<file path="config.mk">
export PLATFORM = ihp-sg13g2
export DESIGN_NAME = utopia_rx_assembler
export DESIGN_NICKNAME = d
export VERILOG_FILES = /design/src/rtl/utopia_rx_assembler_pkg.sv /design/src/rtl/utopia_rx_assembler_hec_crc8.sv /design/src/rtl/utopia_rx_assembler.sv
export SDC_FILE = /design/constraint.sdc
export NUM_CORES = 1
export LEC_CHECK = 0
export ABC_AREA = 1
export BUFFER_PORTS_ARGS = -buffer_cell sg13g2_buf_2
export CORE_ASPECT_RATIO = 0.9
export CORE_MARGIN = 20
export CORE_UTILIZATION = 45
export DETAILED_ROUTE_END_ITERATION = 6
export GPL_ROUTABILITY_DRIVEN = 1
export HOLD_SLACK_MARGIN = 0.15
export PLACE_DENSITY = 0.75
export SYNTH_ARGS = -nofsm -noshare
export SYNTH_HDL_FRONTEND = slang
export SYNTH_HIERARCHICAL = 1
export SYNTH_SLANG_ARGS = --single-unit
</file>
<file path="constraint.sdc">
create_clock -name clk_in -period 10.65 [get_ports clk_in]
set_input_delay 1.065 -clock clk_in [delete_from_list [all_inputs] [get_ports clk_in]]
set_output_delay 1.065 -clock clk_in [all_outputs]
set_load 0.03 [all_outputs]
</file>
<file path="src/rtl/utopia_rx_assembler_pkg.sv">
// Shared ATM definitions for the Utopia receive cell assembler: cell type,
// receive FSM states, cell/header geometry and HEC constants.
package utopia_rx_assembler_pkg;

    localparam int         CELL_LEN  = 53;
    localparam int         HDR_LEN   = 5;
    localparam logic [7:0] HEC_COSET = 8'h55;
    localparam logic [7:0] HEC_POLY  = 8'h07;  // x^8 + x^2 + x + 1, x^8 implicit

    typedef logic [CELL_LEN*8-1:0] ATMCellType;

    typedef enum logic [1:0] {
        IDLE = 2'd0,
        RECV = 2'd1,
        HOLD = 2'd2
    } rx_state_t;

    // One byte of MSB-first CRC-8 over HEC_POLY.
    function automatic logic [7:0] crc8_step(input logic [7:0] crc, input logic [7:0] data);
        logic [7:0] c;
        c = crc ^ data;
        for (int b = 0; b < 8; b++) begin
            c = c[7] ? ((c << 1) ^ HEC_POLY) : (c << 1);
        end
        return c;
    endfunction

endpackage

</file>
<file path="src/rtl/utopia_rx_assembler_hec_crc8.sv">
// Byte-serial CRC-8 engine for the ATM header error check. clear restarts the
// sum from zero; when clear and byte_en coincide the byte starts a fresh sum.
module atm_hec_crc8
    import utopia_rx_assembler_pkg::*;
(
    input  logic       clk,
    input  logic       rst,
    input  logic       clear,
    input  logic       byte_en,
    input  logic [7:0] data,
    output logic [7:0] crc
);

    logic [7:0] seed;

    assign seed = clear ? 8'h00 : crc;

    always_ff @(posedge clk or posedge rst) begin
        if (rst) begin
            crc <= 8'h00;
        end else if (byte_en) begin
            crc <= crc8_step(seed, data);
        end else if (clear) begin
            crc <= 8'h00;
        end
    end

endmodule

</file>
<file path="src/rtl/utopia_rx_assembler.sv">
// Utopia level-1 receive side: collects 53-byte cells from the PHY and hands
// them to the core with valid/ready. Optional header check: UTOPIA_RX_HEC_CHECK_EN.
module utopia_rx_assembler
    import utopia_rx_assembler_pkg::*;
#(
    parameter int CNT_W = 16
) (
    input  logic             clk_in,
    input  logic             reset,
    input  logic [7:0]       data,
    input  logic             soc,
    input  logic             clav,
    output logic             en,
    output ATMCellType       ATMCell,
    output logic             valid,
    input  logic             ready,
    output logic [CNT_W-1:0] cell_cnt,
    output logic [CNT_W-1:0] drop_cnt,
    output rx_state_t        fsm_state
`ifdef UTOPIA_RX_HEC_CHECK_EN
    ,
    output logic             hec_err
`endif
);

    // Handshake: a cell is accepted on a rising edge with valid=1 and ready=1;
    // valid and ATMCell do not change while valid=1 and ready=0.

    rx_state_t  state;
    logic [5:0] idx;
    logic       xfer;
    logic       start_cell;
    logic       body_byte;
    logic       last_byte;
    logic       hec_ok;
    logic       to_hold;
    logic       hold_next;

    // en is the registered read enable, so a byte moves on every edge where it is low.
    assign xfer       = !en;
    assign start_cell = xfer && soc && (state != HOLD);
    assign body_byte  = xfer && !soc && (state == RECV);
    assign last_byte  = body_byte && (idx == 6'(CELL_LEN - 1));
    assign to_hold    = last_byte && hec_ok;
    assign hold_next  = to_hold || ((state == HOLD) && !(valid && ready));
    assign fsm_state  = state;

`ifdef UTOPIA_RX_HEC_CHECK_EN
    logic [7:0] crc;
    logic       hec_bad;

    atm_hec_crc8 u_hec (
        .clk     (clk_in),
        .rst     (reset),
        .clear   (start_cell),
        .byte_en (start_cell || (body_byte && (idx < 6'(HDR_LEN - 1)))),
        .data    (data),
        .crc     (crc)
    );

    assign hec_ok = !hec_bad;

    always_ff @(posedge clk_in or posedge reset) begin
        if (reset) begin
            hec_bad <= 1'b0;
            hec_err <= 1'b0;
        end else begin
            hec_err <= last_byte && hec_bad;
            if (start_cell) begin
                hec_bad <= 1'b0;
            end else if (body_byte && (idx == 6'(HDR_LEN - 1))) begin
                hec_bad <= ((crc ^ HEC_COSET) != data);
            end
        end
    end
`else
    assign hec_ok = 1'b1;
`endif

    always_ff @(posedge clk_in or posedge reset) begin
        if (reset) begin
            state    <= IDLE;
            idx      <= '0;
            en       <= 1'b1;
            valid    <= 1'b0;
            ATMCell  <= '0;
            cell_cnt <= '0;
            drop_cnt <= '0;
        end else begin
            // Back-pressure: no reads while a finished cell waits for the core.
            en <= !(clav && !hold_next);
            case (state)
                IDLE: begin
                    if (start_cell) begin
                        ATMCell[8*CELL_LEN-1 -: 8] <= data;
                        idx   <= 6'd1;
                        state <= RECV;
                    end
                end
                RECV: begin
                    if (start_cell) begin
                        drop_cnt <= drop_cnt + 1'b1;
                        ATMCell[8*CELL_LEN-1 -: 8] <= data;
                        idx <= 6'd1;
                    end else if (body_byte) begin
                        ATMCell[8*(CELL_LEN-1-int'(idx)) +: 8] <= data;
                        idx <= idx + 6'd1;
                        if (last_byte) begin
                            idx <= '0;
                            if (hec_ok) begin
                                valid <= 1'b1;
                                state <= HOLD;
                            end else begin
                                drop_cnt <= drop_cnt + 1'b1;
                                state    <= IDLE;
                            end
                        end
                    end
                end
                HOLD: begin
                    if (valid && ready) begin
                        cell_cnt <= cell_cnt + 1'b1;
                        valid    <= 1'b0;
                        state    <= IDLE;
                    end
                end
                default: state <= IDLE;
            endcase
        end
    end

endmodule

</file>
==> run metrics, run 1 <==
I/O pin cnt 473; Slew HR 79.5%; # rows 68; max-fanout violation count 1; largest net degree at the start of global routing 17; top-count cell post-synth dfrbpq_1; number of fillers in the final layout 3796; R2R Setup Slk 7.95 ns; period utilization 28.2%; dominant cells by area after synthesis dfrbpq_1 67%, o21ai_1 9.7%, nand2_1 9.1%; global-route wire length before repair 133000 um; via count 15900; crit path launch type input pin; Critical Path AT 3.14 ns; DIE HEIGHT 301 um; final setup violation count 0; Detail Route Antenna Nets 0; n_diodes 0; P&R area growth vs syn 24.9%; number of global-route vias before repair 16000; GRT Total Usage 11.9%; gp weighted congestion 0.593; worst hold slack 0.286 ns; worst hold path type flip-flop to flip-flop; Root Buffer Master buf_16; grt ovf 0; CTS buffer count 76; skew final 0.00693 ns; max_cap viols 0; Port Buffer Count 472; Clock Latency Late Sink 0.32 ns; Final Worst Setup Slack 7.65 ns; commonest cells in the netlist 466 x dfrbpq_1, 429 x nand2_1, 364 x o21ai_1; # DRC 0; htree depth 4; drt total wl 93900 um; final hold violations 0; Initial Util 45.8%; die area 0.0995 mm^2; setup TNS 0 ns; Seq cells post-synth 466; CTS tree built; yosys warns 3; violated checks max-fanout violations; Cell variety after synth 28; CTS Sinks 466; initial DRC count 1121; finished layout cell area 0.0426 mm^2; VDD IR max 0.00297 V; Post-Syn Nets 1803; synthesized area 0.0341 mm^2; 1st-pass router iterations 5; kind of critical path input pin to asynchronous set/reset pin; share of cells above drive strength 1 25.7%; Final Net Count 2458; syn_area_per_cell 19.1 um^2; post-CTS sizing 0; worst stage delay on the critical path 0.27 ns; core region area 0.0745 mm^2; Main synth FF type dfrbpq_1; status finished with violations; RSZ-0062 raised after global routing no; antenna violations before repair 0; Yosys top cell area share 66.9%; fin crit period 3.00 ns; Place WS 7.36 ns; CP max stage cell buf_1; via/cell ratio 6.49; CP cell instances buf_2 -> inv_1 -> buf_1 -> buf_1 -> buf_1 -> buf_1 -> buf_1 -> buf_1 -> buf_1 -> buf_1; element type at the critical path end asynchronous set/reset pin; Worst EP required 10.79 ns; hpwl dp 74500 um; PD cells 120 mW/mm^2; crit path max fanout 8; fmax 0.333 GHz; Die Wd 330 um; Yosys top cell by area dfrbpq_1; Reg clk slew, reported paths 0.02 ns; Syn Inst Count 1790; # hold bufs at CTS 0; routed length per instance 38.4 um; slew at the pin closest to its max-slew limit 0.513 ns; Final Max Slew Viols 0; Tapcells 0; CTS max path bufs 3; Pleak 2.31 uW; placed inst area 0.0389 mm^2; critical path's most frequent cell buf_1; # Post-CTS Setup Buffers 0; sequential cell area fraction in the yosys report 66.9%
## sequential cells by signal, summed over array words and instances, names as in the netlist
| name | count |
|---|---|
| ATMCell | 424 |
| cell_cnt | 16 |
| drop_cnt | 16 |
| idx | 6 |
| fsm_state | 2 |
| en | 1 |
| valid | 1 |
## layout by cell type, fill, tap and decap left out, types with 2 or more instances in the layout
| cell | Yosys | layout |
|---|---|---|
| buf_2 | 39 | 472 |
| dfrbpq_1 | 466 | 466 |
| nand2_1 | 429 | 429 |
| o21ai_1 | 364 | 364 |
| buf_1 | 42 | 208 |
| nor2_1 | 102 | 102 |
| buf_16 | 0 | 82 |
| inv_1 | 77 | 77 |
| a21oi_1 | 55 | 55 |
| nand2_2 | 34 | 34 |
| nand3_1 | 28 | 28 |
| nor2_2 | 22 | 22 |
| nor3_1 | 18 | 18 |
| mux2_1 | 14 | 14 |
| xnor2_1 | 14 | 14 |
| inv_2 | 11 | 11 |
| a21o_1 | 10 | 10 |
| nand4_1 | 10 | 10 |
| nor2b_1 | 9 | 9 |
| nor3_2 | 8 | 8 |
| xor2_1 | 6 | 6 |
| nand2b_1 | 3 | 3 |
| nor4_1 | 2 | 2 |
| a221oi_1 | 2 | 2 |
## layout make-up
type / count / area (um^2) / area share [%]
inverters: 89 / 510 / 1.20
multi-input cells: 1132 / 9780 / 22.9
flip-flops and latches: 466 / 22800 / 53.6
clock buffers: 82 / 3720 / 8.73
repair buffers: 680 / 5790 / 13.6
## final timing paths
path                              startpoint           end  cells after the start
worst max-delay path                   reset   ATMCell[96]                     10
worst max register to register        idx[5]  ATMCell[382]                     12
max in group clk_in                      soc  ATMCell[382]                      9
worst min-delay path            ATMCell[200]  ATMCell[200]                      2
worst min register to register  ATMCell[200]  ATMCell[200]                      2
min in group asynchronous              reset  ATMCell[240]                      2
## critical path, delay by kind of cell
kind                   cells  cell delay (ns)
buffers and inverters     10             2.07
## through the flow
| stage | utilization [%] | power (uW) | cells |
|---|---|---|---|
| 4_1_cts | 57.2 | 5100 | 2449 |
| 3_3_place_gp | 52.2 | 3430 | 2367 |
| 5_1_grt | 57.2 | 5210 | 2449 |
| 3_5_place_dp | 52.2 | 3450 | 2367 |
| 2_1_floorplan | - | 3190 | 1790 |
| 6_report | 57.2 | 5100 | 2449 |
## report_power, final
group,switching (uW),total [uW],internal (uW)
clock,546,1670,1120
sequential,108,2770,2660
combinational,473,662,189
## kinds of logic after synthesis
group / Yosys count / share of synthesized area (%)
compound gates: 431 / 11.6
simple gates: 667 / 15.5
xor+xnor: 20 / 0.851
buf+inv: 192 / 4.47
flops: 466 / 66.9
mux: 14 / 0.744
## layer usage
layer	share of wire [%]	up-vias	routed length, um	track usage [%]
Metal5	0.026	-	24	0
Metal4	4.4	5	4100	0.542
Metal3	46	479	43100	19.5
Metal2	50	7826	46700	28.3
Metal1	-	7572	-	-
No activity file was read; power rests on OpenSTA's default activity.
==> run 2: changes to the inputs <==
==> constraint.sdc (replaced) <==
create_clock -name clk_in -period 3.09 [get_ports clk_in]
set_input_delay 0.309 -clock clk_in [delete_from_list [all_inputs] [get_ports clk_in]]
set_output_delay 0.309 -clock clk_in [all_outputs]
set_load 0.03 [all_outputs]
==> run metrics, run 2 (synthesized netlist as in run 1, its figures left out) <==
status finished with violations (unchanged); violated checks max-fanout violations (unchanged); # Post-CTS Setup Buffers 0 (unchanged); Tapcells 0 (unchanged); Pleak 2.29 uW (was 2.31 uW); WHS Endpoint ATMCell[283] (was ATMCell[200]); CTS tree built (unchanged); WHS Path Cells 3 (was 2); Worst Hold Launch data[3] (was ATMCell[200]); commonest non-fill, non-tap cell in the layout buf_2 (unchanged); switching power 3840 uW (was 1130 uW); max_cap viols 0 (unchanged); global-route wire length before repair 135000 um (was 133000 um); reg-to-reg startpoint fsm_state[0] (was idx[5]); antenna violations before repair 0 (unchanged); share of cells above drive strength 1 25.7% (about the same); routed length per instance 38.8 um (was 38.4 um); Clock Latency Late Sink 0.32 ns (about the same); gp weighted congestion 0.600 (was 0.593); final hold violations 0 (unchanged); switching share of power 21.9% (was 22.1%); setup TNS 0 ns (unchanged); final setup violation count 0 (unchanged); reg2reg end ATMCell[148] (was ATMCell[382]); Die Wd 330 um (unchanged); Slew HR 81.3% (was 79.5%); biggest regs ATMCell (424), cell_cnt (16), drop_cnt (16) (unchanged); Final Max Slew Viols 0 (unchanged); GRT Total Usage 12.1% (was 11.9%); CTS Sinks 466 (unchanged); die area 0.0995 mm^2 (unchanged); period utilization 70.1%; Flop pwr share 54.4% (was 54.3%); worst hold path type input pin to flip-flop (was flip-flop to flip-flop); Place WS 0.949 ns (was 7.36 ns); htree depth 4 (unchanged); placed inst area 0.0390 mm^2 (was 0.0389 mm^2); skew final 0.00702 ns (was 0.00693 ns); Worst EP required 3.25 ns (was 10.79 ns); Final Net Count 2464 (was 2458); Seq. cell area 0.0228 mm^2 (unchanged); Root Buffer Master buf_16 (unchanged); Clock power frac 32.5% (was 32.7%); 1st-pass router iterations 5 (unchanged); RSZ-0062 raised after global routing no (unchanged); CTS max path bufs 3 (unchanged); wl on Metal2 49000 um (was 46700 um); number of global-route vias before repair 15900 (was 16000); crit path launch type flip-flop (was input pin); # DRC 0 (unchanged); Final Worst Setup Slack 0.923 ns (was 7.65 ns); largest net degree at the start of global routing 17 (unchanged); crit path max fanout 8 (unchanged); number of fillers in the final layout 3851 (was 3796); worst hold slack 0.278 ns (was 0.286 ns); via count 16000 (was 15900); fin crit period 2.17 ns; Initial Util 45.8% (unchanged); Critical Path AT 2.33 ns (was 3.14 ns); n_diodes 0 (unchanged); slew at the pin closest to its max-slew limit 0.470 ns (was 0.513 ns); via/cell ratio 6.51 (was 6.49); Tot Pwr 17500 uW (was 5100 uW); element type at the critical path end flip-flop (was asynchronous set/reset pin); area of the multi-input gates 0.00978 mm^2 (unchanged); finished layout cell area 0.0427 mm^2 (was 0.0426 mm^2); P&R area growth vs syn 25.1% (was 24.9%); kind of critical path flip-flop to flip-flop (was input pin to asynchronous set/reset pin); max-fanout violation count 1 (unchanged); R2R Setup Slk 0.92 ns (was 7.95 ns); P_int 13700 uW (was 3970 uW); grt ovf 0 (unchanged); VDD IR max 0.0183 V (was 0.00297 V); most frequent cells in the layout 473 x buf_2, 466 x dfrbpq_1, 429 x nand2_1 (was 472 x buf_2, 466 x dfrbpq_1, 429 x nand2_1); Comb pwr share 13.1% (was 13.0%); hpwl dp 75600 um (was 74500 um); drt total wl 95300 um (was 93900 um); Largest Register ATMCell (unchanged); Metal4 Wirelength 4040 um (was 4100 um); DIE HEIGHT 301 um (unchanged); CTS buffer count 76 (unchanged); Detail Route Antenna Nets 0 (unchanged); initial DRC count 1244 (was 1121); FF-to-FF path depth 10 (was 12); Port Buffer Count 472 (unchanged); I/O pin cnt 473 (unchanged); PD cells 411 mW/mm^2 (was 120 mW/mm^2); Reg clk slew, reported paths 0.02 ns (about the same); fmax 0.461 GHz; number of flip-flops in the largest register 424 (unchanged); core region area 0.0745 mm^2 (unchanged); Detail Route Metal3 WL 42100 um (was 43100 um); # rows 68 (unchanged)
==> run 2: changes by cell type in the layout (fill, tap and decap cells not counted), sizes merged <==
cell,change
dlygate4sd3,+1
buf,+5
==> run 2: worst max path at each step <==
stage            startpoint            to  slack (ns)
4_1_cts        fsm_state[0]  ATMCell[319]        0.95
5_1_grt        fsm_state[0]  ATMCell[318]        0.77
3_5_place_dp   fsm_state[0]  ATMCell[242]        0.95
3_3_place_gp   fsm_state[0]  ATMCell[242]        0.98
6_report       fsm_state[0]  ATMCell[148]        0.92
2_1_floorplan         reset    ATMCell[0]        0.57
==> run 2: layer usage <==
| layer | vias up | share of wire, % | global-route usage [%] |
|---|---|---|---|
| Metal1 | 7585 | - | - |
| Metal4 | 8 | 4.2 | 0.473 |
| Metal2 | 7855 | 51 | 29.8 |
| Metal3 | 524 | 44 | 19.2 |
| Metal5 | - | 0.19 | 0 |
==> run 2: worst max-delay path, stage by stage, from the launching register on <==
cell and delay, ns:
dfrbpq_1 0.23, nand2_1 0.12, inv_1 0.08, nand3b_1 0.33, nor2_2 0.24, buf_1 0.20, buf_1 0.24, nand2_2 0.12
buf_1 0.14, buf_1 0.15, o21ai_1 0.15
==> run 2: repair_timing <==
action / CTS / global route
hold buffers: 1 / 0
hold endpoints to repair: 1 / 0
gates resized for setup: 0 / 0
==> run 2: final cells by class <==
cell class / instances / share of cell area, %
Timing Repair Buffer: 686 / 13.7
Sequential cell: 466 / 53.5
Multi-Input combinational cell: 1132 / 22.9
Inverter: 89 / 1.21
Clock buffer: 82 / 8.71
==> run 2: through the flow <==
stage / util (%) / cells
2_1_floorplan: - / 1790
3_3_place_gp: 52.3 / 2372
3_5_place_dp: 52.3 / 2372
4_1_cts: 57.3 / 2455
5_1_grt: 57.3 / 2455
6_report: 57.3 / 2455
==> run 2: power groups by stage <==
stage,Clock (uW),Combinational [uW],Sequential [uW]
floorplan,0,707,10100
global placement,0,2240,9560
detailed placement,0,2290,9570
CTS,5700,2290,9520
global route,5910,2450,9570
finish,5700,2290,9530
